`src/rtl/pomo_scheduler.sv`:
```
// -----------------------------------------------------------------------------
// pomo_scheduler
//
// Session sequencer for an MM:SS countdown timer. Runs the classic
// work -> short break -> work ... -> long break cycle. For every phase it loads
// BCD preset digits into the timer, gates the timer run enable and watches the
// timer finish flag. User pause/skip/abort pulses are handled here, and phase,
// completed-cycle count and completion pulses are reported to display/LED logic.
//
// Build option:
//   AUTO_ADVANCE_EN  defined   -> after a work/short phase completes, the next
//                                 phase is loaded and started immediately.
//                    undefined -> the sequencer parks in HOLD showing the next
//                                 phase and waits for a start pulse.
//
// Ports:
//   clk            system clock
//   rst            synchronous, active-high reset
//   start          pulse: begin a session (IDLE) or resume from HOLD
//   pause          pulse: toggle RUN / PAUSE
//   skip           pulse: end the current phase now
//   abort          pulse: return to IDLE
//   tmr_finish     timer expired flag (level, may stay high)
//   tmr_load       one-cycle load strobe to the timer
//   tmr_min2..sec1 BCD preset digits (MM:SS)
//   tmr_run        timer count enable
//   phase          0=NONE 1=WORK 2=SHORT 3=LONG
//   cycle_cnt      completed work phases in the current session
//   phase_done     one-cycle pulse per completed or skipped phase
//   session_done   one-cycle pulse when the long break completes
// -----------------------------------------------------------------------------
module pomo_scheduler #(
  parameter int WORK_MIN        = 25,
  parameter int SHORT_MIN       = 5,
  parameter int LONG_MIN        = 15,
  parameter int CYCLES_PER_LONG = 4
) (
  input  logic       clk,
  input  logic       rst,
  input  logic       start,
  input  logic       pause,
  input  logic       skip,
  input  logic       abort,
  input  logic       tmr_finish,
  output logic       tmr_load,
  output logic [3:0] tmr_min2,
  output logic [3:0] tmr_min1,
  output logic [3:0] tmr_sec2,
  output logic [3:0] tmr_sec1,
  output logic       tmr_run,
  output logic [1:0] phase,
  output logic [2:0] cycle_cnt,
  output logic       phase_done,
  output logic       session_done
);

  typedef enum logic [2:0] {
    S_IDLE,
    S_LOAD,
    S_RUN,
    S_PAUSE,
    S_HOLD
  } state_t;

  typedef enum logic [1:0] {
    PH_NONE  = 2'd0,
    PH_WORK  = 2'd1,
    PH_SHORT = 2'd2,
    PH_LONG  = 2'd3
  } phase_t;

  // Where a non-LONG completion goes next.
`ifdef AUTO_ADVANCE_EN
  localparam state_t AFTER_PHASE = S_LOAD;
`else
  localparam state_t AFTER_PHASE = S_HOLD;
`endif

  localparam logic [2:0] CYCLES_LONG = 3'(CYCLES_PER_LONG);

  // Minutes value -> {tens, units} BCD.
  function automatic logic [7:0] to_bcd(input int m);
    return {4'(m / 10), 4'(m % 10)};
  endfunction

  localparam logic [7:0] WORK_BCD  = to_bcd(WORK_MIN);
  localparam logic [7:0] SHORT_BCD = to_bcd(SHORT_MIN);
  localparam logic [7:0] LONG_BCD  = to_bcd(LONG_MIN);

  // ---------------------------------------------------------------------------
  // State and registered outputs
  // ---------------------------------------------------------------------------
  state_t     state,      state_next;
  phase_t     phase_q,    phase_next;
  logic [2:0] cycle_q,    cycle_next;
  logic [7:0] min_q,      min_next;
  logic       done_q,     done_next;
  logic       sess_q,     sess_next;
  logic       fin_q,      fin_next;

  logic       fin_edge;
  logic       complete;
  logic       go_idle;
  logic [2:0] cycle_inc;
  logic [7:0] preset_bcd;

  // A finish that was already high is never a new expiry; fin_q is forced
  // high during LOAD so a stale flag from the previous phase is absorbed.
  assign fin_edge  = tmr_finish & ~fin_q;
  assign cycle_inc = cycle_q + 3'd1;

  // ---------------------------------------------------------------------------
  // Next-state / next-output logic
  // ---------------------------------------------------------------------------
  always_comb begin
    // NOTE: every signal driven here gets a default first so no latch is inferred.
    state_next = state;
    phase_next = phase_q;
    cycle_next = cycle_q;
    done_next  = 1'b0;
    sess_next  = 1'b0;
    complete   = 1'b0;
    go_idle    = 1'b0;
    fin_next   = (state == S_LOAD) ? 1'b1 : tmr_finish;

    case (state)
      S_IDLE: begin
        if (start) begin
          state_next = S_LOAD;
          phase_next = PH_WORK;
          cycle_next = 3'd0;
        end
      end

      S_LOAD: state_next = S_RUN;

      S_RUN: begin
        if (abort)                 go_idle    = 1'b1;
        else if (skip || fin_edge) complete   = 1'b1;
        else if (pause)            state_next = S_PAUSE;
      end

      S_PAUSE: begin
        if (abort)      go_idle    = 1'b1;
        else if (skip)  complete   = 1'b1;
        else if (pause) state_next = S_RUN;
      end

      S_HOLD: begin
        if (abort)      go_idle    = 1'b1;
        else if (start) state_next = S_LOAD;
      end

      default: go_idle = 1'b1;
    endcase

    if (go_idle) begin
      state_next = S_IDLE;
      phase_next = PH_NONE;
      cycle_next = 3'd0;
    end

    if (complete) begin
      done_next = 1'b1;
      case (phase_q)
        PH_WORK: begin
          cycle_next = cycle_inc;
          phase_next = (cycle_inc == CYCLES_LONG) ? PH_LONG : PH_SHORT;
          state_next = AFTER_PHASE;
        end
        PH_SHORT: begin
          phase_next = PH_WORK;
          state_next = AFTER_PHASE;
        end
        PH_LONG: begin
          sess_next  = 1'b1;
          cycle_next = 3'd0;
          phase_next = PH_NONE;
          state_next = S_IDLE;
        end
        default: begin
          phase_next = PH_NONE;
          state_next = S_IDLE;
        end
      endcase
    end

    case (phase_next)
      PH_WORK:  preset_bcd = WORK_BCD;
      PH_SHORT: preset_bcd = SHORT_BCD;
      PH_LONG:  preset_bcd = LONG_BCD;
      default:  preset_bcd = 8'h00;
    endcase

    // Digits change only on entry to LOAD or on abort; a LONG completion
    // leaves the last preset visible.
    min_next = min_q;
    if (go_idle)
      min_next = 8'h00;
    else if (state_next == S_LOAD && state != S_LOAD)
      min_next = preset_bcd;
  end

  // ---------------------------------------------------------------------------
  // State register
  // ---------------------------------------------------------------------------
  always_ff @(posedge clk) begin
    // NOTE: sequential state uses non-blocking assignments only.
    if (rst) begin
      state   <= S_IDLE;
      phase_q <= PH_NONE;
      cycle_q <= 3'd0;
      min_q   <= 8'h00;
      done_q  <= 1'b0;
      sess_q  <= 1'b0;
      fin_q   <= 1'b0;
    end else begin
      state   <= state_next;
      phase_q <= phase_next;
      cycle_q <= cycle_next;
      min_q   <= min_next;
      done_q  <= done_next;
      sess_q  <= sess_next;
      fin_q   <= fin_next;
    end
  end

  // ---------------------------------------------------------------------------
  // Outputs
  // ---------------------------------------------------------------------------
  assign tmr_load     = (state == S_LOAD);
  assign tmr_run      = (state == S_RUN);
  assign tmr_min2     = min_q[7:4];
  assign tmr_min1     = min_q[3:0];
  assign tmr_sec2     = 4'd0;
  assign tmr_sec1     = 4'd0;
  assign phase        = phase_q;
  assign cycle_cnt    = cycle_q;
  assign phase_done   = done_q;
  assign session_done = sess_q;

endmodule

```
`config.mk`:
```
export PLATFORM = asap7
export DESIGN_NAME = pomo_scheduler
export DESIGN_NICKNAME = d
export VERILOG_FILES = /design/src/rtl/pomo_scheduler.sv
export SDC_FILE = /design/constraint.sdc
export NUM_CORES = 1
export LEC_CHECK = 0
export BUFFER_PORTS_ARGS = -buffer_cell BUFx2_ASAP7_75t_R
export CORE_UTILIZATION = 46
export CORNER = BC
export CTS_BUF_LIST = BUFx16f_ASAP7_75t_R
export CTS_CLUSTER_DIAMETER = 8
export DETAILED_ROUTE_END_ITERATION = 10
export PLACE_DENSITY = 0.76
export RECOVER_POWER = 50
export SYNTH_ARGS = -nofsm -noshare
export SYNTH_HDL_FRONTEND = slang
export SYNTH_SLANG_ARGS = --single-unit
```
`constraint.sdc`:
```
# times in ps, capacitances in fF
create_clock -name clk -period 190 [get_ports clk]
set_clock_uncertainty 15 [all_clocks]
set_input_delay 9.5 -clock clk [delete_from_list [all_inputs] [get_ports clk]]
set_output_delay 9.5 -clock clk [all_outputs]
set_load 0.5 [all_outputs]
```
==> metrics.log, run 1 <==
INFO  metric worstPathMaxFanout = 7
INFO  metric firstDrtPassIters = 2
INFO  metric adder_cell_share_of_the_synthesized_area = 0
INFO  metric placement_rows = 19
INFO  metric rsz0062_at_grt = true
INFO  metric final_layout_size_suffix_gt1_frac = 0.449
INFO  metric placement.io_buffers = 19
INFO  metric worst_r2r_startpoint = state[2]$_SDFF_PP0_
INFO  metric synth.ff_latch_count = 14
INFO  metric layout.cell_area.non_filler = 17.4 µm²
INFO  metric status = complete, but fails checks
INFO  metric post_synthesis_mean_instance_area = 0.118 µm²
INFO  metric critPathArrivalTime = 199 ps
INFO  metric cts_tree = done
INFO  metric root_buffer = BUFx16f_ASAP7_75t_R
INFO  metric route.detailed.vias_per_inst = 5.60
INFO  metric post_syn_instances = 114
INFO  metric power-per-cell-area = 25000 mW/mm²
INFO  metric clock_tree.buffer_depth = 2
INFO  metric die-height = 7.41 µm
INFO  metric timing.fmax = 5230 MHz
INFO  metric final_layout_fill_cell_count = 155
INFO  metric setup_violations = 1
INFO  metric yosys.cell_types.count = 33
INFO  metric die_w = 7.41 µm
INFO  metric insertion_delay = 28 ps
INFO  metric final_util = 0.636
INFO  metric grt.overflow.total = 0
INFO  metric hold-worst-slack = 2.06 ps
INFO  metric synthToLayoutAreaGrowth = 29.7%
INFO  metric hold_start = start
INFO  metric num_vias = 1036
INFO  metric synth_compound_area_frac = 0.208
INFO  metric place_worst_setup_slack = -5.12 ps
INFO  metric layout.nets = 155
INFO  metric cts-buffers-inserted = 3
INFO  metric antenna_violating_nets_post_route = 0
INFO  metric antenna_cells_inserted = 0
INFO  metric placed_cell_area = 16.0 µm²
INFO  metric routabilityCongestion = 0.504
INFO  metric worstHoldPathType = in2reg
INFO  metric grt.total_usage = 0.0644
INFO  metric leakage = 11.2 nW
INFO  metric worst-setup-path-type = reg2reg
INFO  metric synth_top_cells_by_area = DFFHQNx1_ASAP7_75t_R, BUFx2_ASAP7_75t_R, NAND2x1_ASAP7_75t_R
INFO  metric layout_worst_path_cycle_share = 1.01
INFO  metric drt_first_iter_violations = 1
INFO  metric synth.top_cell.area_share = 0.304
INFO  metric multi_input_comb_area = 7.04 µm²
INFO  metric num_io_pins = 32
INFO  metric dominant_combinational_cell_family_by_area_after_synthesis = simple AND/OR/NAND/NOR gates
INFO  metric synth-warning-count = 1
INFO  metric syn_std_cell_area = 13.4 µm²
INFO  metric cp.required = 197 ps
INFO  metric maxSlewViolCount = 0
INFO  metric cts.htree.levels = 1
INFO  metric synth_xor_area_frac = 0.0119
INFO  metric setup.worst_path.start = state[2]$_SDFF_PP0_
INFO  metric critical_path.endpoint_type = flop
INFO  metric violated_checks = negative setup slack
INFO  metric fp.dieArea = 54.8 µm²
INFO  metric clk_pin_slew_worst_paths = 7 ps
INFO  metric synth.largest_area_cell = DFFHQNx1_ASAP7_75t_R
INFO  metric routed_wire_length_per_instance = 1.45 µm
INFO  metric post-route-worst-setup-slack = -1.05 ps
INFO  metric critPathLaunchType = flop
INFO  metric design.core.area = 27.4 µm²
INFO  metric dp_hpwl = 217 µm
INFO  metric register_area_share_after_synthesis = 0.304
INFO  metric tritoncts_num_sinks = 14
INFO  metric via_count_of_the_first_global_routing_pass = 1024
INFO  metric max_ir_drop_vdd = 0.0151 V
INFO  metric start_util = 0.490
INFO  metric area_taken_by_flip_flops_and_latches = 4.11 µm²
INFO  metric period_needed = 191 ps
INFO  metric grt_max_degree = 9
INFO  metric drt-total-wl = 269 µm
INFO  metric drc = 0
INFO  metric worst-slew-pin-transition = 42.1 ps
INFO  metric post_synth_and_or_nand_nor_area_fraction = 0.303
INFO  metric report.final.hold_viol_count = 0
INFO  metric grt_pass1_wl = 429 µm
INFO  metric drv.max_cap_violation_count = 0
INFO  metric total_power = 0.436 mW
INFO  metric slew_margin_rel = 0.868
## cell type report
cell class / count / area share
tap: 38 / 0.0635
sequential: 14 / 0.236
inverter: 17 / 0.0452
clock inverter: 1 / 0.00251
multi-input combinational: 64 / 0.404
timing repair buffer: 36 / 0.164
clock buffer: 3 / 0.0552
tie: 12 / 0.0301
## what timing repair did
action	in CTS	in global routing
endpoints found under the setup margin	4	4
hold buffers	5	0
resized for setup	1	1
endpoints found under the hold margin	4	0
pin swaps	0	1
setup buffers	1	0
## critical path: stages, from the launching register on
cell                  delay [ps]
DFFHQNx2_ASAP7_75t_R          51
INVx2_ASAP7_75t_R             11
OR4x1_ASAP7_75t_R             24
AO222x2_ASAP7_75t_R           34
OR2x2_ASAP7_75t_R             22
AO32x2_ASAP7_75t_R            27
## kinds of logic after synthesis
kind of cell,after synthesis
flip-flops,14
AND/OR/NAND/NOR,42
other,1
AO/OA/AOI/OAI,21
XOR/XNOR,1
buffers and inverters,35
## synth_stat cells
library cell,instances
AO21x1_ASAP7_75t_R,4
OA21x2_ASAP7_75t_R,2
NOR2x1_ASAP7_75t_R,3
AND3x2_ASAP7_75t_R,1
AO31x2_ASAP7_75t_R,1
OAI21x1_ASAP7_75t_R,2
AO32x1_ASAP7_75t_R,1
BUFx4f_ASAP7_75t_R,1
AND3x4_ASAP7_75t_R,1
AND2x2_ASAP7_75t_R,6
AND3x1_ASAP7_75t_R,6
NAND3x1_ASAP7_75t_R,1
INVx1_ASAP7_75t_R,15
INVx2_ASAP7_75t_R,2
AND4x1_ASAP7_75t_R,4
BUFx3_ASAP7_75t_R,1
NAND2x1_ASAP7_75t_R,8
OR4x1_ASAP7_75t_R,4
AOI211x1_ASAP7_75t_R,2
AO21x2_ASAP7_75t_R,1
AO222x2_ASAP7_75t_R,1
AOI221x1_ASAP7_75t_R,1
OR3x1_ASAP7_75t_R,3
NOR3x1_ASAP7_75t_R,1
BUFx6f_ASAP7_75t_R,2
OA31x2_ASAP7_75t_R,1
XOR2x2_ASAP7_75t_R,1
AOI21x1_ASAP7_75t_R,3
DFFHQNx1_ASAP7_75t_R,14
AO32x2_ASAP7_75t_R,2
BUFx2_ASAP7_75t_R,14
TIELOx1_ASAP7_75t_R,1
OR2x2_ASAP7_75t_R,4
## metrics by stage
| stage | setup TNS [ps] | instances |
|---|---|---|
| floorplan | -11.9 | 125 |
| global placement | -4.64 | 175 |
| detailed placement | -14.7 | 175 |
| CTS | 0 | 185 |
| global route | -5.45 | 185 |
| finish | -1.05 | 185 |
## path summary, 6_finish.rpt
path                                         endpoint  slack [ps]  cells after the start
worst max-delay path            min_q[4]$_SDFFE_PP0P_          -1                      5
worst min register to register  min_q[2]$_SDFFE_PP0P_          28                      1
worst min-delay path              state[2]$_SDFF_PP0_           2                      4
worst max register to register  min_q[4]$_SDFFE_PP0P_          -1                      5
## registers in the layout (all words and copies together) (netlist names)
name and count:
cycle_cnt 3, fin_q 1, min_q 3, phase 2
phase_done 1, session_done 1, state 3
## power by group
group / internal [mW] / total (mW) / switching [mW]
Clock: 0.145 / 0.195 / 0.0501
Combinational: 0.0556 / 0.109 / 0.0537
Sequential: 0.126 / 0.132 / 0.00597
## cells in the final DEF, fill, tap and decap left out, types with 3 or more instances in the layout
| cell type | count |
|---|---|
| AND4x1_ASAP7_75t_R | 4 |
| NOR2x1_ASAP7_75t_R | 3 |
| BUFx2_ASAP7_75t_R | 24 |
| INVx2_ASAP7_75t_R | 3 |
| DFFHQNx1_ASAP7_75t_R | 12 |
| OR2x2_ASAP7_75t_R | 4 |
| AND2x2_ASAP7_75t_R | 6 |
| AND3x1_ASAP7_75t_R | 6 |
| AO21x1_ASAP7_75t_R | 4 |
| AOI21x1_ASAP7_75t_R | 3 |
| BUFx3_ASAP7_75t_R | 11 |
| BUFx16f_ASAP7_75t_R | 3 |
| OR4x1_ASAP7_75t_R | 4 |
| NAND2x1_ASAP7_75t_R | 8 |
| INVx1_ASAP7_75t_R | 15 |
| TIELOx1_ASAP7_75t_R | 12 |
## per-layer routing
metal / GRT usage / vias up / wire [µm]
M2: 0.116 / 543 / 96
M3: 0.136 / 49 / 134
M4: 0.0327 / 20 / 22
M6: 0 / 0 / 0
M1: - / 424 / -
M7: 0 / - / 0
M5: 0.0302 / 0 / 16
No activity file was read; power rests on OpenSTA's default activity.
==> run 2: changes to the inputs <==
--- a/config.mk
+++ b/config.mk
@@ -5,13 +5,17 @@
 export SDC_FILE = /design/constraint.sdc
 export NUM_CORES = 1
 export LEC_CHECK = 0
+export ABC_AREA = 1
 export BUFFER_PORTS_ARGS = -buffer_cell BUFx2_ASAP7_75t_R
-export CORE_UTILIZATION = 46
+export CORE_ASPECT_RATIO = 0.5
+export CORE_UTILIZATION = 48
 export CORNER = BC
 export CTS_BUF_LIST = BUFx16f_ASAP7_75t_R
 export CTS_CLUSTER_DIAMETER = 8
+export CTS_CLUSTER_SIZE = 30
 export DETAILED_ROUTE_END_ITERATION = 10
-export PLACE_DENSITY = 0.76
+export GPL_TIMING_DRIVEN = 0
+export PLACE_DENSITY = 0.77
 export RECOVER_POWER = 50
 export SYNTH_ARGS = -nofsm -noshare
 export SYNTH_HDL_FRONTEND = slang
==> metrics.log, run 2 <==
INFO  metric worstPathMaxFanout = 4 (-3)
INFO  metric cts_tree = done
INFO  metric synth-warning-count = 1 (unchanged)
INFO  metric cp.required = 198 ps (about the same)
INFO  metric die-height = 6.01 µm (-19%)
INFO  metric regToRegEndpoint = min_q[4]$_SDFFE_PP0P_
INFO  metric critPathArrivalTime = 199 ps (about the same)
INFO  metric worstHoldPathType = in2reg
INFO  metric worst-slew-pin-transition = 40.2 ps (-1.91 ps)
INFO  metric synth.largest_area_cell = DFFHQNx1_ASAP7_75t_R
INFO  metric routed_wire_length_per_instance = 1.29 µm (-11%)
INFO  metric worst-setup-path-type = reg2reg
INFO  metric grt_use_m2 = 0.128 (+0.0115)
INFO  metric violated_checks = negative setup slack
INFO  metric final_util = 0.659 (+0.0234)
INFO  metric placement.io_buffers = 18 (-1)
INFO  metric power-per-cell-area = 22500 mW/mm² (-9.8%)
INFO  metric insertion_delay = 28 ps (about the same)
INFO  metric post_synth_most_frequent_cells = INVx1_ASAP7_75t_R, NAND2x1_ASAP7_75t_R, NOR2x1_ASAP7_75t_R
INFO  metric tritoncts_num_sinks = 14 (unchanged)
INFO  metric register_area_share_after_synthesis = 0.264 (-0.0395)
INFO  metric route.detailed.vias_per_inst = 5.50 (-1.9%)
INFO  metric grt_pass1_wl = 450 µm (+4.9%)
INFO  metric maxSlewViolCount = 0 (unchanged)
INFO  metric drt_first_iter_violations = 5 (+4)
INFO  metric drc = 0 (unchanged)
INFO  metric wl_m3 = 116 µm (-13%)
INFO  metric grt_max_degree = 10 (+1)
INFO  metric synth_top_cells_by_area = DFFHQNx1_ASAP7_75t_R, NAND2x1_ASAP7_75t_R, NOR2x1_ASAP7_75t_R
INFO  metric design.core.area = 30.2 µm² (+10%)
INFO  metric mostFrequentLayoutCells = BUFx2_ASAP7_75t_R, INVx1_ASAP7_75t_R, NAND2x1_ASAP7_75t_R, NOR2x1_ASAP7_75t_R, DFFHQNx1_ASAP7_75t_R
INFO  metric grt.overflow.total = 0 (unchanged)
INFO  metric report.final.hold_viol_count = 0 (unchanged)
INFO  metric die_w = 10.0 µm (+35%)
INFO  metric worstSetupEndpoint = min_q[4]$_SDFFE_PP0P_
INFO  metric post_synth_and_or_nand_nor_area_fraction = 0.385 (+0.0823)
INFO  metric root_buffer = BUFx16f_ASAP7_75t_R
INFO  metric max_ir_drop_vdd = 0.00640 V (-58%)
INFO  metric setup_violations = 3 (+2)
INFO  metric post_synthesis_mean_instance_area = 0.110 µm² (-7.0%)
INFO  metric yosys.cell_types.count = 23 (-30%)
INFO  metric total_power = 0.449 mW (+3.0%)
INFO  metric timing.fmax = 5220 MHz (-0.22%)
INFO  metric layout.nets = 190 (+23%)
INFO  metric m2Wirelength = 113 µm (+18%)
INFO  metric critPathLaunchType = flop
INFO  metric firstDrtPassIters = 2 (unchanged)
INFO  metric grt_use_m3 = 0.111 (-0.0251)
INFO  metric fp.dieArea = 60.3 µm² (+9.9%)
INFO  metric critical_path.endpoint_type = flop
INFO  metric syn_std_cell_area = 15.5 µm² (+15%)
INFO  metric dominant_combinational_cell_family_by_area_after_synthesis = simple AND/OR/NAND/NOR gates
INFO  metric grt_busiest_layer = M2
INFO  metric synth_compound_area_frac = 0.186 (-0.0224)
INFO  metric placed_cells = 198 (+13%)
INFO  metric drv.max_cap_violation_count = 0 (unchanged)
INFO  metric period_needed = 191 ps (+0.423 ps)
INFO  metric synth.top_cell.area_share = 0.264 (-0.0395)
INFO  metric post_synthesis_async_set_or_reset_flop_share = 0 (unchanged)
INFO  metric post_syn_instances = 141 (+24%)
INFO  metric via_count_of_the_first_global_routing_pass = 1116 (+9.0%)
INFO  metric antenna_cells_inserted = 0 (unchanged)
INFO  metric dp_hpwl = 217 µm (-0.18%)
INFO  metric worst-r2r-setup-slack = -1 ps (about the same)
INFO  metric start_util = 0.512 (+0.0214)
INFO  metric cts.htree.levels = 1 (unchanged)
INFO  metric clock_tree.buffer_depth = 2 (unchanged)
INFO  metric grtUsagem4 = 0.0314 (-0.00132)
INFO  metric final_common_cell = BUFx2_ASAP7_75t_R
INFO  metric final_layout_fill_cell_count = 169 (+9.0%)
INFO  metric worst_r2r_startpoint = state[1]$_SDFF_PP0_
INFO  metric synth-main-ff-cell = DFFHQNx1_ASAP7_75t_R
INFO  metric drt-total-wl = 271 µm (+0.74%)
INFO  metric adder_cell_share_of_the_synthesized_area = 0 (unchanged)
INFO  metric setup.worst_path.start = state[1]$_SDFF_PP0_
INFO  metric leakage = 13.3 nW (+19%)
INFO  metric grt.total_usage = 0.0600 (-0.00436)
INFO  metric antenna_violating_nets_post_route = 0 (unchanged)
INFO  metric hold-worst-slack = 4.28 ps (+2.22 ps)
INFO  metric rsz0062_at_grt = true
INFO  metric final_layout_size_suffix_gt1_frac = 0.368 (-0.0808)
INFO  metric num_io_pins = 32 (unchanged)
INFO  metric synth_xor_area_frac = 0 (-0.0119)
INFO  metric layout_worst_path_cycle_share = 1.01 (+0.00223)
INFO  metric status = complete, but fails checks
INFO  metric synthToLayoutAreaGrowth = 28.9%
INFO  metric slew_margin_rel = 0.874 (+0.00598)
INFO  metric cts-buffers-inserted = 3 (unchanged)
INFO  metric post-route-worst-setup-slack = -1.47 ps (-0.423 ps)
INFO  metric worstRegToRegCells = 9 (+4)
INFO  metric yosysMostFrequentCell = INVx1_ASAP7_75t_R
INFO  metric routabilityCongestion = 0.519 (+3.0%)
INFO  metric instances_no_fill = 210 (+14%)
INFO  metric clk_pin_slew_worst_paths = 7 ps (about the same)
INFO  metric placement_rows = 14 (-5)
INFO  metric num_vias = 1154 (+11%)
INFO  metric m4RoutedLength = 31 µm (+41%)
INFO  metric synth.ff_latch_count = 14 (unchanged)
-- run 2: cell type report --
cell class | count | area [µm²] | area share
repair buffers | 26 | 2.01 | 0.101
clock inverters | 1 | 0.0583 | 0.00293
inverters | 25 | 1.21 | 0.0608
flip-flops and latches | 14 | 4.10 | 0.206
clock buffers | 3 | 0.962 | 0.0483
tie cells | 12 | 0.525 | 0.0264
plain buffers | 16 | 1.28 | 0.0644
well taps | 28 | 0.816 | 0.0410
multi-input cells | 85 | 8.95 | 0.449
-- run 2: repair_timing --
action / 4_1_cts / 5_1_grt
hold buffers: 4 / 0
pin swaps: 4 / 0
hold endpoints to repair: 7 / 0
gates resized for setup: 0 / 0
endpoints found under the setup margin: 3 / 3
setup buffers: 3 / 1
-- run 2: worst min path at each step --
stage                from  slack, ps  cells past startpoint                      end
2_1_floorplan  tmr_finish       -0.4                      1         fin_q$_SDFF_PP0_
3_3_place_gp          rst         11                      2  cycle_cnt[1]$_SDFF_PP0_
3_5_place_dp          rst         11                      2  cycle_cnt[1]$_SDFF_PP0_
4_1_cts             start          4                      4      state[2]$_SDFF_PP0_
5_1_grt             start          5                      4      state[2]$_SDFF_PP0_
6_report            start          4                      4      state[2]$_SDFF_PP0_
-- run 2: cell families (layout without fill, tap and decap cells) --
| group | Yosys count | count (layout) |
|---|---|---|
| buffers and inverters | 41 | 71 |
| flip-flops | 14 | 14 |
| AO/OA/AOI/OAI | 26 | 26 |
| AND/OR/NAND/NOR | 59 | 59 |
| other | 1 | 12 |
-- run 2: power by group --
group | total, mW | switching, mW | internal (mW)
sequential | 0.130 | 0.00531 | 0.125
combinational | 0.122 | 0.0712 | 0.0505
clock | 0.197 | 0.0519 | 0.145
-- run 2: stage by stage --
stage | setup TNS (ps) | area (µm²) | worst slack (ps)
final | -3.73 | 19.9 | -1.47
after global routing | -22.8 | 19.9 | -7.88
after CTS | -0.886 | 19.8 | -0.375
after detailed placement | -24.0 | 18.2 | -8.48
after global placement | -23.6 | 18.2 | -8.88
after floorplan | 0 | 16.1 | 1.63
-- run 2: critical path: stages, from the launching register on --
cell,delay [ps]
DFFHQNx2_ASAP7_75t_R,54
BUFx3_ASAP7_75t_R,21
AOI21x1_ASAP7_75t_R,13
NOR2x1_ASAP7_75t_R,16
INVx1_ASAP7_75t_R,10
OAI21x1_ASAP7_75t_R,11
NAND2x2_ASAP7_75t_R,14
INVx2_ASAP7_75t_R,9
AOI21x1_ASAP7_75t_R,10
NOR2x1_ASAP7_75t_R,10
-- run 2: routing by layer --
layer / part of all wire / up-vias
M5: 0.037 / 0
M2: 0.42 / 585
M1: - / 487
M7: 0 / -
M3: 0.43 / 64
M4: 0.11 / 18
M6: 0 / 0
==> run 3: changes to the inputs <==
--- a/config.mk
+++ b/config.mk
@@ -15,8 +15,9 @@
 export CTS_CLUSTER_SIZE = 30
 export DETAILED_ROUTE_END_ITERATION = 10
 export GPL_TIMING_DRIVEN = 0
-export PLACE_DENSITY = 0.77
+export PLACE_DENSITY = 0.74
 export RECOVER_POWER = 50
+export SETUP_SLACK_MARGIN = 5.0
 export SYNTH_ARGS = -nofsm -noshare
 export SYNTH_HDL_FRONTEND = slang
 export SYNTH_SLANG_ARGS = --single-unit
==> metrics.log, run 3 (synthesis results as in run 2) <==
INFO  metric status = complete, but fails checks
INFO  metric violated_checks = negative setup slack
INFO  metric dp_hpwl = 218 µm (+0.78%)
INFO  metric period_needed = 192 ps (+0.357 ps)
INFO  metric worst-setup-path-type = reg2reg
INFO  metric timing.fmax = 5210 MHz (-0.19%)
INFO  metric m4RoutedLength = 35 µm (+13%)
INFO  metric setup_violations = 2 (-1)
INFO  metric rsz0062_at_grt = true
INFO  metric critical_path.endpoint_type = flop
INFO  metric slew_margin_rel = 0.872 (-0.00212)
INFO  metric drt-total-wl = 267 µm (-1.5%)
INFO  metric antenna_violating_nets_post_route = 0 (unchanged)
INFO  metric final_layout_size_suffix_gt1_frac = 0.368 (unchanged)
INFO  metric total_power = 0.451 mW (+0.43%)
INFO  metric cp.required = 192 ps (-5 ps)
INFO  metric layout.nets = 190 (unchanged)
INFO  metric multi_input_comb_area = 8.95 µm² (unchanged)
INFO  metric num_io_pins = 32 (unchanged)
INFO  metric placement.io_buffers = 18 (unchanged)
INFO  metric worst-slew-pin-transition = 40.9 ps (+0.678 ps)
INFO  metric tritoncts_num_sinks = 14 (unchanged)
INFO  metric cts-buffers-inserted = 3 (unchanged)
INFO  metric grt_pass1_wl = 455 µm (+1.1%)
INFO  metric final_common_cell = BUFx2_ASAP7_75t_R
INFO  metric hold-worst-slack = 4.49 ps (+0.212 ps)
INFO  metric tns_setup = -2.18 ps (+1.55 ps)
INFO  metric clock_tree.buffer_depth = 2 (unchanged)
INFO  metric mostFrequentLayoutCells = BUFx2_ASAP7_75t_R, INVx1_ASAP7_75t_R, NAND2x1_ASAP7_75t_R, NOR2x1_ASAP7_75t_R, DFFHQNx1_ASAP7_75t_R
INFO  metric leakage = 13.1 nW (-2.2%)
INFO  metric num_vias = 1148 (-0.52%)
INFO  metric layout_worst_path_cycle_share = 1.01 (+0.00188)
INFO  metric grt.total_usage = 0.0604 (+0.000369)
INFO  metric design.core.area = 30.2 µm² (unchanged)
INFO  metric final_layout_fill_cell_count = 178 (+5.3%)
INFO  metric place_worst_setup_slack = -8.34 ps (+0.145 ps)
INFO  metric critPathArrivalTime = 194 ps (-5 ps)
INFO  metric number_of_cells_upsized_or_downsized_after_cts = 0 (unchanged)
INFO  metric route.detailed.vias_per_inst = 5.47 (-0.52%)
INFO  metric synthToLayoutAreaGrowth = 28.4%
INFO  metric maxSlewViolCount = 0 (unchanged)
INFO  metric antenna_cells_inserted = 0 (unchanged)
INFO  metric root_buffer = BUFx16f_ASAP7_75t_R
INFO  metric power-per-cell-area = 22700 mW/mm² (+0.80%)
INFO  metric cts.htree.levels = 1 (unchanged)
INFO  metric placement_rows = 14 (unchanged)
INFO  metric crit_path_top_delay_cell = DFFHQNx2_ASAP7_75t_R
INFO  metric m2Wirelength = 110 µm (-2.7%)
INFO  metric drc = 0 (unchanged)
INFO  metric grt.overflow.total = 0 (unchanged)
INFO  metric routed_wire_length_per_instance = 1.27 µm (-1.5%)
INFO  metric start_util = 0.512 (unchanged)
INFO  metric die_w = 10.0 µm (unchanged)
INFO  metric via_count_of_the_first_global_routing_pass = 1146 (+2.7%)
INFO  metric worstPathMaxFanout = 4 (unchanged)
INFO  metric report.final.hold_viol_count = 0 (unchanged)
INFO  metric die-height = 6.01 µm (unchanged)
INFO  metric instances_no_fill = 210 (unchanged)
INFO  metric worstHoldPathType = in2reg
INFO  metric drv.max_cap_violation_count = 0 (unchanged)
INFO  metric routabilityCongestion = 0.516 (-0.69%)
INFO  metric cts_tree = done
INFO  metric insertion_delay = 28 ps (about the same)
INFO  metric clk_pin_slew_worst_paths = 7 ps (about the same)
INFO  metric cpLargestDelayFamily = flip-flops
INFO  metric grt_max_degree = 10 (unchanged)
INFO  metric fp.dieArea = 60.3 µm² (unchanged)
INFO  metric cp_num_buf_inv = 1 (-2)
INFO  metric drt_first_iter_violations = 19 (+14)
INFO  metric post-route-worst-setup-slack = -1.83 ps (-0.357 ps)
INFO  metric critPathMaxStageDelay = 54 ps (about the same)
INFO  metric max_ir_drop_vdd = 0.00821 V (+28%)
INFO  metric area_taken_by_flip_flops_and_latches = 4.10 µm² (unchanged)
INFO  metric firstDrtPassIters = 2 (unchanged)
INFO  metric critical_path_cell_list = BUFx3 -> AOI21x1 -> NOR2x1 -> NAND2x1 -> OAI21x1 -> NOR2x1 -> NAND2x1 -> AOI21x1
INFO  metric placed_cells = 198 (unchanged)
INFO  metric critPathLaunchType = flop
INFO  metric wl_m3 = 108 µm (-6.9%)
run 3: final timing paths:
kind,endpoint,depth (start not counted),startpoint,slack (ps)
setup / recovery,min_q[5]$_SDFFE_PP0P_,8,state[1]$_SDFF_PP0_,-2
hold / removal,state[2]$_SDFF_PP0_,4,start,4
setup reg to reg,min_q[5]$_SDFFE_PP0P_,8,state[1]$_SDFF_PP0_,-2
hold reg to reg,min_q[4]$_SDFFE_PP0P_,3,min_q[4]$_SDFFE_PP0P_,33
run 3: stage by stage:
step,util,instance area [µm²]
floorplan,-,16.1
global placement,0.603,18.2
detailed placement,0.603,18.2
CTS,0.657,19.9
global route,0.657,19.8
finish,0.657,19.8
run 3: report_power, final:
group	internal, mW	switching [mW]	total (mW)
combinational	0.0533	0.0712	0.125
clock	0.145	0.0511	0.197
sequential	0.125	0.00526	0.130
run 3: metal layers:
layer  GRT usage  part of all wire
M7             0                 0
M6             0                 0
M5        0.0233             0.045
M4        0.0362              0.13
M3         0.109              0.40
M2         0.129              0.41
run 3: worst register-to-register path, delay by kind of cell (launching register included):
| kind | cells | stage delay (ps) |
|---|---|---|
| DFF | 1 | 54 |
| and+or+nand+nor | 4 | 52 |
| AOI/OAI and AO/OA | 3 | 39 |
| buffers and inverters | 1 | 22 |
run 3: cell type report:
cell class | count | area share
Sequential cell | 14 | 0.206
Timing Repair Buffer | 26 | 0.0977
Clock buffer | 3 | 0.0485
Multi-Input combinational cell | 85 | 0.451
Clock inverter | 1 | 0.00294
Inverter | 25 | 0.0610
Buffer | 16 | 0.0647
Tie cell | 12 | 0.0265
Tap cell | 28 | 0.0411
run 3: timing repair:
item / 4_1_cts / 5_1_grt
hold buffers: 5 / 0
pin swaps: 5 / 1
setup buffers: 3 / 0
setup endpoints to repair: 3 / 6
hold endpoints to repair: 6 / 0
